<file path="src/rtl/program_loader_if.sv">
`default_nettype none
// ============================================================================
//  Module      : program_loader_if
//  Description : UART byte input and code-memory load / run outputs of the
//                serial program loader.
//  Revision    : 1.0 - initial release
// ============================================================================
interface program_loader_if #(
    parameter int ADDR_W = 9
);
    logic              rx_valid;
    logic [7:0]        rx_data;
    logic              code_w_en;
    logic [ADDR_W-1:0] code_addr_in;
    logic [15:0]       code_in;
    logic              run;
    logic              busy;
    logic              err;

    modport master (
        output rx_valid, rx_data,
        input  code_w_en, code_addr_in, code_in, run, busy, err
    );

    modport slave (
        input  rx_valid, rx_data,
        output code_w_en, code_addr_in, code_in, run, busy, err
    );
endinterface
`default_nettype wire

</file>
<file path="src/rtl/program_loader.sv">
`default_nettype none
// ============================================================================
//  Module      : program_loader
//  Description : Parses a framed, XOR-checksummed program image from a UART
//                byte stream, writes it into code memory and releases run.
//  Revision    : 1.0 - initial release
// ============================================================================
module program_loader #(
    parameter int ADDR_W    = 9,
    parameter int MAX_WORDS = 512
) (
    input wire logic          clk,
    input wire logic          rst,
    program_loader_if.slave   bus
);

    typedef enum logic [2:0] {
        S_IDLE    = 3'd0,
        S_CNT_LO  = 3'd1,
        S_DATA_HI = 3'd2,
        S_DATA_LO = 3'd3,
        S_CHECK   = 3'd4,
        S_RUN     = 3'd5,
        S_ERR     = 3'd6
    } state_t;

    localparam logic [10:0] c_MAX_WORDS = 11'(MAX_WORDS);

    state_t     r_state;
    logic [7:0] r_cnt_hi;
    logic [9:0] r_count;
    logic [9:0] r_idx;
    logic [7:0] r_hi;
    logic [7:0] r_chk;

    logic [9:0] w_count;
    logic       w_count_bad;
    logic       w_last_word;

    assign w_count     = {r_cnt_hi[1:0], bus.rx_data};
    assign w_count_bad = (r_cnt_hi[7:2] != 6'd0) || (w_count == 10'd0) ||
                         ({1'b0, w_count} > c_MAX_WORDS);
    assign w_last_word = (r_idx + 10'd1) == r_count;

    always_ff @(posedge clk) begin
        if (rst) begin
            r_state          <= S_IDLE;
            r_cnt_hi         <= 8'd0;
            r_count          <= 10'd0;
            r_idx            <= 10'd0;
            r_hi             <= 8'd0;
            r_chk            <= 8'd0;
            bus.code_w_en    <= 1'b0;
            bus.code_addr_in <= '0;
            bus.code_in      <= 16'd0;
            bus.run          <= 1'b0;
            bus.busy         <= 1'b0;
            bus.err          <= 1'b0;
        end else begin
            bus.code_w_en <= 1'b0;
            if (bus.rx_valid) begin
                case (r_state)
                    S_IDLE: begin
                        // Checksum restarts from zero, so the first byte is the running value.
                        r_cnt_hi <= bus.rx_data;
                        r_chk    <= bus.rx_data;
                        bus.busy <= 1'b1;
                        r_state  <= S_CNT_LO;
                    end
                    S_CNT_LO: begin
                        r_chk <= r_chk ^ bus.rx_data;
                        if (w_count_bad) begin
                            bus.busy <= 1'b0;
                            bus.err  <= 1'b1;
                            r_state  <= S_ERR;
                        end else begin
                            r_count <= w_count;
                            r_state <= S_DATA_HI;
                        end
                    end
                    S_DATA_HI: begin
                        r_hi    <= bus.rx_data;
                        r_chk   <= r_chk ^ bus.rx_data;
                        r_state <= S_DATA_LO;
                    end
                    S_DATA_LO: begin
                        r_chk            <= r_chk ^ bus.rx_data;
                        bus.code_in      <= {r_hi, bus.rx_data};
                        bus.code_addr_in <= ADDR_W'(r_idx);
                        bus.code_w_en    <= 1'b1;
                        r_idx            <= r_idx + 10'd1;
                        r_state          <= w_last_word ? S_CHECK : S_DATA_HI;
                    end
                    S_CHECK: begin
                        bus.busy <= 1'b0;
                        if (bus.rx_data == r_chk) begin
                            bus.run <= 1'b1;
                            r_state <= S_RUN;
                        end else begin
                            bus.err <= 1'b1;
                            r_state <= S_ERR;
                        end
                    end
                    default: begin
                        // RUN and ERR hold until reset; strobes are ignored.
                        r_state <= r_state;
                    end
                endcase
            end
        end
    end

endmodule
`default_nettype wire

</file>
<file path="src/flat_wrapper.sv">
// flat-port wrapper written by rule: the top's interface ports become plain ports
module program_loader_flat 
#(
    parameter int ADDR_W    = 9,
    parameter int MAX_WORDS = 512
)
  (clk, rst, bus_rx_valid, bus_rx_data, bus_code_w_en, bus_code_addr_in, bus_code_in, bus_run, bus_busy, bus_err);
  program_loader_if #(.ADDR_W(ADDR_W)) bus_i ();
  input wire logic clk;
  input wire logic rst;
  input wire logic [$bits(bus_i.rx_valid)-1:0] bus_rx_valid;
  input wire logic [$bits(bus_i.rx_data)-1:0] bus_rx_data;
  output wire logic [$bits(bus_i.code_w_en)-1:0] bus_code_w_en;
  output wire logic [$bits(bus_i.code_addr_in)-1:0] bus_code_addr_in;
  output wire logic [$bits(bus_i.code_in)-1:0] bus_code_in;
  output wire logic [$bits(bus_i.run)-1:0] bus_run;
  output wire logic [$bits(bus_i.busy)-1:0] bus_busy;
  output wire logic [$bits(bus_i.err)-1:0] bus_err;
  assign bus_i.rx_valid = bus_rx_valid;
  assign bus_i.rx_data = bus_rx_data;
  assign bus_code_w_en = bus_i.code_w_en;
  assign bus_code_addr_in = bus_i.code_addr_in;
  assign bus_code_in = bus_i.code_in;
  assign bus_run = bus_i.run;
  assign bus_busy = bus_i.busy;
  assign bus_err = bus_i.err;
  program_loader #(.ADDR_W(ADDR_W), .MAX_WORDS(MAX_WORDS)) u_core (.clk(clk), .rst(rst), .bus(bus_i));
endmodule
</file>
<file path="config.mk">
export PLATFORM = ihp-sg13g2
export DESIGN_NAME = program_loader_flat
export DESIGN_NICKNAME = d
export VERILOG_FILES = /design/src/rtl/program_loader_if.sv /design/src/rtl/program_loader.sv /design/src/flat_wrapper.sv
export SDC_FILE = /design/constraint.sdc
export NUM_CORES = 1
export LEC_CHECK = 0
export BUFFER_PORTS_ARGS = -buffer_cell sg13g2_buf_2
export CAP_MARGIN = 20
export CORE_MARGIN = 20
export CORE_UTILIZATION = 60
export CTS_CLUSTER_SIZE = 6
export DETAILED_ROUTE_END_ITERATION = 6
export GPL_TIMING_DRIVEN = 0
export PLACE_DENSITY_LB_ADDON = 0.1
export SYNTH_ARGS = -nofsm -noshare
export SYNTH_HDL_FRONTEND = slang
export SYNTH_SLANG_ARGS = --single-unit
</file>
<file path="constraint.sdc">
create_clock -name clk -period 2.4 [get_ports clk]
set_input_delay 0.36 -clock clk [delete_from_list [all_inputs] [get_ports clk]]
set_output_delay 0.36 -clock clk [all_outputs]
set_load 0.005 [all_outputs]
</file>
==> results of run 1 <==
-- registers in the layout, summed over array words and instances (netlist names), 3 cells and up --
name                     count
u_core.r_state               3
u_core.bus.code_addr_in      9
u_core.bus.code_in          16
u_core.r_chk                 8
u_core.r_count              10
u_core.r_hi                  8
u_core.r_idx                10
u_core.r_cnt_hi              8
-- report_power, final --
part,total (uW),switching [uW],internal [uW]
clock network,839,333,507
logic,183,112,70.3
registers,1780,20.3,1760
total,2800,465,2340
-- routing by layer --
layer   wire (um)  GRT usage, %  up-vias
Metal5          0             0        -
Metal3       5690          12.8       97
Metal2       6950          21.9     1439
Metal4        602             0        0
Metal1          -             -     1708
-- logic make-up (layout without fill, tap and decap cells) --
| logic type | after synthesis | in the layout | synth area share, % |
|---|---|---|---|
| AO/OA/AOI/OAI | 93 | 93 | 12.4 |
| flip-flops | 76 | 76 | 53.3 |
| other | 1 | 76 | 0.104 |
| XOR/XNOR | 27 | 27 | 5.61 |
| buffers and inverters | 33 | 110 | 3.90 |
| multiplexers | 11 | 11 | 2.86 |
| AND/OR/NAND/NOR | 183 | 183 | 21.8 |
-- cells in the mapped netlist (all sizes together), types with 4 or more instances --
cell	n	share of area, %
xor2	19	3.9
nor2b	22	2.9
nor3	7	1.1
xnor2	8	1.7
a22oi	10	1.6
o21ai	27	3.5
inv	9	0.70
nand3	7	0.91
buf	24	3.2
nand2	97	10
mux2	11	2.9
nor2	27	2.9
a21oi	55	7.1
dfrbpq	76	53
nand2b	5	0.65
nor4	4	0.78
-- worst register-to-register path, delay by kind of cell (launching register included) --
kind            cells  stage delay [ns]
simple gates        3             0.51
compound gates      1             0.07
buf+inv             5             0.74
flops               1             0.17
-- stage by stage --
stage                     utilization, %  setup slack, ns  instance area, um2
final                               76.7            0.766                8410
after global routing                76.7            0.643                8410
after detailed placement            72.9            0.553                8000
after CTS                           76.7            0.760                8410
after global placement              71.5            0.811                7850
after floorplan                        -            0.976                7530
-- final timing paths --
kind | startpoint | end | depth (start not counted)
worst min register to register | u_core.bus.err$_SDFFE_PP0P_ | u_core.bus.err$_SDFFE_PP0P_ | 2
worst max-delay path | u_core.r_state[0]$_SDFFE_PP0P_ | u_core.bus.code_in[11]$_SDFFE_PP0P_ | 9
worst max register to register | u_core.r_state[0]$_SDFFE_PP0P_ | u_core.bus.code_in[11]$_SDFFE_PP0P_ | 9
worst min-delay path | bus_rx_data[7] | u_core.r_cnt_hi[7]$_SDFFE_PP0P_ | 3
-- cell type report --
type / instances / area share [%]
clock buffers: 17 / 4.66
multi-input cells: 314 / 35.5
repair buffers: 56 / 5.59
flip-flops and latches: 76 / 44.3
plain buffers: 24 / 2.65
tie cells: 76 / 6.56
clock inverters: 4 / 0.259
inverters: 9 / 0.582
==> out/summary.md, run 1 <==
For the remaining antenna violation count, the log shows 0. The run gives 53.3% as the sequential area share after synthesis. For the critical path data required time, the log shows 2.61 ns. The count of final hold-check violations was 0. The total of endpoints with negative setup slack in the final report was 0; the largest net degree at the start of global routing was 17. The number of port buffers was 35. The H-tree was split into 4 levels. For this design the ratio of total power to cell area is 333 nW/um2.

For this configuration, the core starts out at a cell density of 63.7%. For the number of global-route vias before repair, the log shows 3249. The floorplan core area is 11000 um2. The slew at the pin closest to its max-slew limit works out to 0.290 ns. The remaining max-slew budget at the tightest pin came out at 88.4%. The maximum clock skew at final layout is 0.00319 ns. The first global-routing pass estimated 20500 um of wire.

The worst voltage drop across the vdd grid is 4.00 mV. The initialized floorplan defines 27 standard-cell rows. The later pin in the worst-skew pair is clocked with a latency of 0.33 ns.

The number of maximum-capacitance constraint violations is 0, and the maximum buffer depth of the clock tree is 2. After clock tree synthesis, the clock-pin slew on the worst setup and hold paths is 0.03 ns. From synthesis to final layout, the design area changed by 20.4%.

In this run the vertical extent of the chip is 148 um. The inserted tap cell count is 0, and the maximum fanout along the worst path is 8. The commonest non-fill, non-tap cell in the layout was sg13g2_nand2_1. The post-route netlist has 12.5% of its cells at a drive strength greater than 1.

Dividing the detail-routed wire length by the instance count gives 23.0 um. For this run, the detailed router's first-pass iteration total came to 4. Measured along the x axis, the die boundary spans 148 um. In this run, post-CTS repair resized a total of 0 instances. The logs give 2980 um2 for the multi-input combinational cell area and 555 for the number of cells after detailed placement. TritonCTS built the clock tree. The detailed-placement wirelength estimate is 9880 um. The total number of vias came out at 3244.

Broken down by cell family, the worst path's largest delay share belongs to buffers and inverters. Final hold analysis gives a worst-case slack of 0.228 ns. Walking the worst path, the cells encountered are buf_2 -> nor2b_2 -> and3_1 -> buf_2 -> buf_1 -> buf_2 -> buf_1 -> nand2_1 -> a21oi_1. The run finished, with violations left. The initial antenna violation count was 0. Buffers inserted to repair hold after CTS numbered 0.

Counting stages on the worst path, the most repeated cell is sg13g2_buf_2. The analysis attributes to cell leakage a power of 0.202 uW. The summed instance area of the synthesized netlist is 6990 um2, and the buffer and inverter count on the worst path is 5.

In the routed design, unresolved DRC markers number 0. The top cell types in the final layout, fill and taps aside, are 97 x sg13g2_nand2_1, 76 x sg13g2_dfrbpq_1, 76 x sg13g2_tiehi. The via density per instance came out at 5.63. In this run the post-CTS setup repair buffer count came out at 0. The tools report the minimum setup slack among reg-to-reg paths as 0.77 ns.

Clock tree synthesis inserted a total of 17 buffers. The tightest min-delay check is of the in -> reg type. The gate count after technology mapping is 424, and the final weighted congestion in routability-driven placement is 0.488.

Setup repair after global routing left no endpoint under its margin. The run gives 2800 uW as the overall power. The number of flip-flops and latches in the synthesized netlist was 76. The final reports fail on max-fanout violations. The critical path is of the reg -> reg type. The net count of the finished layout is 585. The count of cells in the finished layout, fillers not included, comes to 576. The final critical delay including setup and external delays works out to 1.63 ns.

The tools report the number of design-rule violations left by the first detailed-router iteration as 174. The run gives 1.84 ns as the endpoint arrival time on the critical path. The netlist uses 31 different library cells.

The flip-flop and latch area came out at 3720 um2. The primary flip-flop cell chosen by synthesis mapping is sg13g2_dfrbpq_1. STA classifies the critical path endpoint as a flop. Of the available clock period, the critical path in the final layout requires 68.1%. The max-fanout violation count came out at 1. The maximum operating frequency was 0.612 GHz; the routed wire length was 13200 um. For the number of warnings reported in the yosys synthesis log, the log shows 1. After global routing the overflow that remains totals 0. Global routing used 8.41% of the available tracks across all layers. The worst setup path is launched from a flop.

The critical-path cell with the highest stage delay is sg13g2_and3_1. On the worst path, the slowest cell contributes a delay of 0.21 ns. The tools report the number of max-slew violations in the final report as 0.

After filler insertion, the fill cell instance count of the layout stands at 499. Counting every sink on the clock net gives 76. The logs give 0 for the number of inserted diodes and 0 ns for the accumulated negative setup slack. The die covers 21900 um2. A synthesized cell averages 16.5 um2.

The cell sitting at the root of the clock tree is a sg13g2_buf_4. The tools report the top-level I/O count as 40.
No activity file was read; power rests on OpenSTA's default activity.
==> run 2, diff against run 1 <==
Settings changed: CORE_UTILIZATION 60 to 53.
Clock period 2.4 ns to 1.3 ns, I/O delays scaled along.
==> run 2 against run 1 <==
The run still ends with max-fanout violations unresolved. Hold slack got worse by 0.17 ns. Via count rose by 1.8%. Sequential cell count did not move. Clock skew rose by 0.0076 ns. Sequential power rose by 85%. Count of clock-buffer cells in the layout did not move. Cell area rose by 4.2%. First-iteration DRC count rose by 15%. Wire length rose by 1.3%. Non-clock buffer count rose by 24. Sequential share of layout area fell by 1.6 points. Critical endpoint is now u_core.r_count[0]$_SDFFE_PP0P_. Largest cell class unchanged.
==> out/summary.md, run 2 (synthesized netlist as in run 1, its figures left out) <==
The y dimension of the die is 155 um (was 148 um). Most frequent cells in the layout: 96 x sg13g2_nand2_1, 76 x sg13g2_tiehi, 66 x sg13g2_dfrbpq_1 (was 97 x sg13g2_nand2_1, 76 x sg13g2_dfrbpq_1, 76 x sg13g2_tiehi). The endpoint class of the critical path is a flop (unchanged). The run gives 0 (unchanged) as the total of endpoints with negative setup slack in the final report. Cell count of the worst reg-to-reg path: 8 (was 9). The remaining max-slew budget at the tightest pin is 88.9% (was 88.4%), and the count of nets after finishing is 609 (was 585).

For the endpoint arrival time on the critical path, the log shows 1.48 ns (was 1.84 ns). The run gives 0 (unchanged) as the number of maximum-capacitance constraint violations. The clock tree root driver cell was sg13g2_buf_4 (unchanged). End point of the worst hold path: u_core.r_hi[7]$_SDFFE_PP0P_ (was u_core.r_cnt_hi[7]$_SDFFE_PP0P_). The tools report the sum of overflow across all layers after global routing as 0 (unchanged).

The run gives 17 (unchanged) as the largest net degree at the start of global routing. Largest registers: u_core.bus.code_in: 16 flops, u_core.r_count: 10 flops, u_core.r_idx: 10 flops (unchanged). The power density over the cells was 595 nW/um2 (was 333 nW/um2). The overall track demand over capacity in global routing was 7.76% (was 8.41%); the area growth from synthesis to layout was 25.6% (was 20.4%).

The run gives 17 (unchanged) as the number of clock buffers inserted by TritonCTS. The max-fanout violation count came out at 1 (unchanged). The maximum clock skew at final layout is 0.0108 ns (was 0.00319 ns), and the number of port buffers is 35 (unchanged).

The fraction of final layout cells with drive strength greater than 1 is 17.7% (was 12.5%), and the via density per instance is 5.50 (was 5.63). The remaining antenna violation count is 0 (unchanged), and the hold-fix buffer count after cts is 0 (unchanged). The class of the most critical hold timing path is in -> reg (unchanged).

The die boundary width was 155 um (was 148 um); the clock latency on the worst-skew pair was 0.34 ns (was 0.33 ns). For the filler cell count, the log shows 623 (was 499). The die area came out at 24000 um2 (was 21900 um2). The number of design-rule violations left by the first detailed-router iteration was 200 (was 174); the remaining design rule violation count was 0 (unchanged). The run gives 0 (unchanged) as the number of max-slew violations in the final report. The final critical delay including setup and external delays is 1.27 ns (was 1.63 ns). The tools report the category of the worst setup path launch point as a flop (unchanged).

The tools report the final-layout worst hold slack as 0.0559 ns (was 0.228 ns). Failing checks: max-fanout violations (unchanged). Count of final hold-check violations: 0 (unchanged). The commonest non-fill, non-tap cell in the layout is sg13g2_nand2_1 (unchanged).

The startpoint of the lowest-slack hold path is bus_rx_data[7] (unchanged). Maximum fanout along the worst path: 8 (unchanged). The logs give 76 (unchanged) for the clock sink count and 12500 um2 (was 11000 um2) for the floorplan core area. The cell depth of the worst hold path is 3 (unchanged), and the number of placement rows is 29 (was 27). The tools report the detailed-placement wirelength estimate as 9740 um (was 9880 um). The minimum setup slack among reg-to-reg paths is 0.03 ns (was 0.77 ns). The top register by number of flip-flops is u_core.bus.code_in (unchanged). The run gives 1.51 ns (was 2.61 ns) as the critical path data required time. The class of the most critical setup path was reg -> reg (unchanged). The final weighted congestion in routability-driven placement is 0.484 (was 0.488), and the slew at the pin closest to its max-slew limit is 0.279 ns (was 0.290 ns). The number of global-route vias before repair came out at 3352 (was 3249). The period utilization came out at 98.1% (was 68.1%). The first-pass GRT wire length was 20900 um (was 20500 um); the detailed-routing iteration count for the pre-antenna-repair pass was 4 (unchanged). For the inserted tap cell count, the log shows 0 (unchanged). The top-level I/O count is 40 (unchanged), and the post-detailed-route wirelength per cell is 22.4 um (was 23.0 um). The routed wire length was 13400 um (was 13200 um).

The flip-flop and latch area is 3740 um2 (was 3720 um2), and the flip-flop count of the largest register, all copies and words added is 16 (unchanged). The tools report the overall power as 5220 uW (was 2800 uW). The flow ran to the end, but the final reports show violations. The initial antenna violation count is 0 (unchanged), and the multi-input combinational cell area is 3020 um2 (was 2980 um2). The total number of vias was 3301 (was 3244); the clock transition at the registers of the reported paths was 0.03 ns (about the same). Setup repair after global routing could not meet its margin everywhere. The tools report the leakage power as 0.276 uW (was 0.202 uW). The worst voltage drop across the vdd grid was 19.4 mV (was 4.00 mV); the number of inserted diodes was 0 (unchanged).

Maximum operating frequency: 0.785 GHz (was 0.612 GHz). The logs give 55.8% (was 63.7%) for the effective utilization at floorplan and 4 (unchanged) for the count of H-tree levels built during CTS. The critical register-to-register path startpoint was u_core.r_cnt_hi[0]$_SDFFE_PP0P_ (was u_core.r_state[0]$_SDFFE_PP0P_). The tools report the maximum buffer depth of the clock tree as 2 (unchanged).

The tools report the capture point of the worst reg-to-reg path as u_core.r_count[0]$_SDFFE_PP0P_ (was u_core.bus.code_in[11]$_SDFFE_PP0P_). TritonCTS built the clock tree.
==> run 2: stage by stage <==
| step | utilization [%] | TNS, ns | setup slack [ns] | std cells | instance area (um2) |
|---|---|---|---|---|---|
| final | 70.0 | 0 | 0.0253 | 600 | 8770 |
| after CTS | 68.7 | 0 | 0.00863 | 590 | 8600 |
| after global routing | 70.0 | -0.521 | -0.0657 | 600 | 8770 |
| after floorplan | - | 0 | 0.0414 | 499 | 7530 |
| after detailed placement | 63.9 | -8.45 | -0.362 | 555 | 8000 |
| after global placement | 62.7 | -1.37 | -0.126 | 534 | 7850 |
==> run 2: routing by layer <==
layer | GRT usage [%] | up-vias | routed length (um)
Metal1 | - | 1759 | -
Metal2 | 19.6 | 1482 | 7290
Metal3 | 12.3 | 60 | 5810
Metal4 | 0.0768 | 0 | 316
Metal5 | 0 | - | 0
==> run 2: critical path, stage by stage (launching register included) <==
cell and delay, ns:
sg13g2_dfrbpq_2 0.19, sg13g2_nor4_2 0.14, sg13g2_nand3_1 0.11, sg13g2_xor2_1 0.11, sg13g2_nand4_1 0.16, sg13g2_buf_8 0.12, sg13g2_buf_16 0.08, sg13g2_mux2_1 0.13
sg13g2_nor2b_1 0.09
==> run 2: area by class of cell <==
class,count,area share [%]
tie,76,6.29
sequential,76,42.7
clock buffer,17,4.47
timing repair buffer,81,8.96
multi-input combinational,314,34.4
inverter,9,0.559
clock inverter,4,0.248
buffer,23,2.44
==> run 2: timing repair <==
action                     CTS  global route
gates resized for setup     23            17
cloned                       0             0
pin swaps                    8            12
setup buffers               15            10
setup endpoints to repair   42            43
==> run 2: power breakdown <==
part           switching [uW]  internal (uW)
registers                37.9           3260
logic                     218            159
clock network             609            936
total                     864           4350
==> run 2: worst max path at each step <==
stage                               startpoint                        endpoint  slack, ns  cells past startpoint
2_1_floorplan                   bus_rx_data[7]  u_core.r_count[8]$_SDFFE_PP0P_       0.04                      8
4_1_cts        u_core.r_cnt_hi[0]$_SDFFE_PP0P_  u_core.r_count[0]$_SDFFE_PP0P_      0.009                      8
3_5_place_dp                    bus_rx_data[0]  u_core.r_count[0]$_SDFFE_PP0P_      -0.36                      9
6_report       u_core.r_cnt_hi[0]$_SDFFE_PP0P_  u_core.r_count[0]$_SDFFE_PP0P_       0.03                      8
5_1_grt        u_core.r_cnt_hi[0]$_SDFFE_PP0P_  u_core.r_count[6]$_SDFFE_PP0P_      -0.07                      8
3_3_place_gp                    bus_rx_data[0]  u_core.r_count[2]$_SDFFE_PP0P_      -0.13                      8
==> run 3, diff against run 2 <==
Settings changed: BUFFER_PORTS_ARGS -buffer_cell sg13g2_buf_2 to default, CORE_UTILIZATION 53 to 56, DONT_BUFFER_PORTS from default to 1.
==> run 3 against run 2 <==
The run ends with max-fanout violations, negative setup slack unresolved. Sequential share of layout area increased by 0.85 points. Critical path depth unchanged. Clock skew decreased by 0.0067 ns. Count of clock-buffer cells in the layout unchanged. Global-route usage increased by 0.50 points. Register-to-register slack got worse by 0.03 ns. Combinational power decreased by 1%. Hold slack got worse by 0.046 ns. Sequential power about the same. Via count increased by 0.61%. Largest cell class unchanged.
==> out/summary.md, run 3 (synthesized netlist as in run 1, its figures left out) <==
For the critical path data required time, the log shows 1.50 ns (was 1.51 ns). The largest net degree at the start of global routing is 17 (unchanged), and the post-route worst setup slack is -0.00780 ns (was 0.0253 ns). For the number of max-slew violations in the final report, the log shows 0 (unchanged).

The commonest non-fill, non-tap cell in the layout was sg13g2_nand2_1 (unchanged). The detailed-placement wirelength estimate was 9600 um (was 9740 um). The tools report the detailed-routing wirelength on Metal2 as 7250 um (was 7290 um).

For the routed wire length, the log shows 14100 um (was 13400 um). Power share of the clock group: 29.9% (was 29.6%). The number of port buffers is 0 (was 35), and the maximum clock skew at final layout is 0.00404 ns (was 0.0108 ns). TritonCTS built the clock tree. The highest routed metal layer is Metal5 (was Metal4).

The maximum fanout along the worst path was 6 (was 8); the final critical delay including setup and external delays was 1.31 ns (was 1.27 ns). The endpoint arrival time on the critical path came out at 1.51 ns (was 1.48 ns). The tools report the count of nets after finishing as 586 (was 609). Failing checks: max-fanout violations, negative setup slack (was max-fanout violations).

Clock transition at the registers of the reported paths: 0.04 ns (was 0.03 ns). The y dimension of the die works out to 152 um (was 155 um). Setup repair after global routing could not meet its margin everywhere.

The post-detailed-route wirelength per cell came out at 24.5 um (was 22.4 um). The combinational share of power is 7.1% (was 7.2%), and the accumulated negative setup slack is -0.00780 ns (was 0 ns). The clock sink count was 76 (unchanged); the period utilization was 101% (was 98.1%). The fraction of power spent switching nets was 16.9% (was 16.6%); the power density over the cells was 609 nW/um2 (was 595 nW/um2). The top-level I/O count was 40 (unchanged). The number of placement rows is 28 (was 29), and the overall track demand over capacity in global routing is 8.25% (was 7.76%). The final weighted congestion in routability-driven placement is 0.522 (was 0.484). The run gives 1 (unchanged) as the max-fanout violation count.

The area growth from synthesis to layout came out at 22.9% (was 25.6%). The logs give 17 (unchanged) for the number of clock buffers inserted by TritonCTS and 0 (unchanged) for the number of inserted diodes. The run gives 11800 um2 (was 12500 um2) as the floorplan core area.

Initial antenna violation count: 0 (unchanged). The number of design-rule violations left by the first detailed-router iteration was 228 (was 200); the worst voltage drop across the vdd grid was 11.4 mV (was 19.4 mV). The run finished, with violations left. The Metal3 layer wire length in the routed design was 6090 um (was 5810 um); the pre-CTS setup slack was -0.349 ns (was -0.362 ns). The tools report the sum of overflow across all layers after global routing as 0 (unchanged).

The logs give 0.251 uW (was 0.276 uW) for the leakage power and 0 (unchanged) for the count of final hold-check violations. The maximum operating frequency was 0.765 GHz (was 0.785 GHz). The via density per instance works out to 5.76 (was 5.50).

The category of the worst setup path launch point was a flop (unchanged). The fraction of final layout cells with drive strength greater than 1 came out at 11.6% (was 17.7%). The first-pass GRT wire length was 21500 um (was 20900 um); the effective utilization at floorplan was 59.3% (was 55.8%). The inserted tap cell count is 0 (unchanged), and the number of global-route vias before repair is 3204 (was 3352). The top register by number of flip-flops was u_core.bus.code_in (unchanged). The total of endpoints with negative setup slack in the final report was 1 (was 0).

The die boundary width was 152 um (was 155 um). The class of the most critical setup path was reg -> reg (unchanged). The total number of vias was 3321 (was 3301).

The detailed-routing iteration count for the pre-antenna-repair pass came out at 4 (unchanged). Clock tree root driver cell: sg13g2_buf_4 (unchanged). The remaining design rule violation count was 0 (unchanged). The clock latency on the worst-skew pair was 0.33 ns (was 0.34 ns). The flip-flop count of the largest register, all copies and words added was 16 (unchanged). The run gives 23000 um2 (was 24000 um2) as the die area. The remaining antenna violation count was 0 (unchanged).

For the maximum buffer depth of the clock tree, the log shows 2 (unchanged). For the remaining max-slew budget at the tightest pin, the log shows 90.3% (was 88.9%). Most frequent cells in the layout: 96 x sg13g2_nand2_1, 76 x sg13g2_tiehi, 69 x sg13g2_dfrbpq_1 (was 96 x sg13g2_nand2_1, 76 x sg13g2_tiehi, 66 x sg13g2_dfrbpq_1). The slew at the pin closest to its max-slew limit is 0.243 ns (was 0.279 ns), and the internal power of the cells is 4350 uW (about the same).

The count of H-tree levels built during CTS was 4 (unchanged). The net switching component of the power was 882 uW (was 864 uW); the sequential share of power was 62.9% (was 63.2%). For the number of maximum-capacitance constraint violations, the log shows 0 (unchanged). The endpoint class of the critical path was a flop (unchanged).

Largest registers: u_core.bus.code_in: 16 flops, u_core.r_count: 10 flops, u_core.r_idx: 10 flops (unchanged). The class of the most critical hold timing path was in -> reg (unchanged). The total Metal4 wirelength after detailed routing is 697 um (was 316 um).
[run 3: cell count changes in the layout (fill, tap and decap cells not counted), sizes merged]
cell,change
dlygate4sd3,+9
buf,-32
[run 3: critical path: stages (launching register included)]
cell,delay [ns]
sg13g2_dfrbpq_2,0.22
sg13g2_nor2b_2,0.13
sg13g2_and3_2,0.19
sg13g2_buf_8,0.09
sg13g2_o21ai_1,0.07
sg13g2_nor4_2,0.16
sg13g2_nand4_1,0.14
sg13g2_buf_2,0.12
sg13g2_a21oi_2,0.06
[run 3: worst paths after layout]
kind | start | to | slack [ns] | cells past startpoint
worst max-delay path | u_core.r_state[0]$_SDFFE_PP0P_ | u_core.r_state[2]$_SDFFE_PP0P_ | -0.008 | 8
worst min-delay path | bus_rx_data[2] | u_core.r_chk[2]$_SDFFE_PP0P_ | 0.009 | 2
worst max register to register | u_core.r_state[0]$_SDFFE_PP0P_ | u_core.r_state[2]$_SDFFE_PP0P_ | -0.008 | 8
worst min register to register | u_core.r_hi[3]$_SDFFE_PP0P_ | u_core.r_hi[3]$_SDFFE_PP0P_ | 0.30 | 2
[run 3: routing by layer]
metal   vias up  track usage (%)
Metal3       95             12.9
Metal4        4           0.0395
Metal2     1515             21.1
Metal1     1707                -
Metal5        -                0
[run 3: final cells by class]
type | count | area [um2]
flip-flops and latches | 76 | 3740
fillers | 521 | 3200
multi-input cells | 314 | 3020
repair buffers | 58 | 602
tie cells | 76 | 552
clock buffers | 17 | 392
plain buffers | 23 | 214
inverters | 9 | 49.0
clock inverters | 4 | 21.8
[run 3: power by group through the flow]
stage                     sequential (uW)  combinational (uW)  clock, uW
after floorplan                      3310                 232          0
after global placement               3320                 283          0
after detailed placement             3320                 305          0
after CTS                            3290                 335       1590
after global routing                 3300                 411       1680
final                                3290                 373       1570
[run 3: stage by stage]
step                power, uW  area [um2]  util, %  hold WS (ns)  std cells
floorplan                3540        7530        -         0.273        499
global placement         3600        7530     63.9         0.282        499
detailed placement       3630        7680     65.2         0.291        520
CTS                      5220        8380     71.1       0.00161        560
global route             5390        8590     72.9        0.0115        577
finish                   5230        8590     72.9       0.00945        577
[run 3: repair_timing]
action                                 in CTS  in global routing
setup buffers                              12                 16
pin swaps                                   6                 13
setup endpoints to repair                  41                 37
resized for setup                          21                 14
hold buffers                                8                  1
endpoints found under the hold margin      16                  1
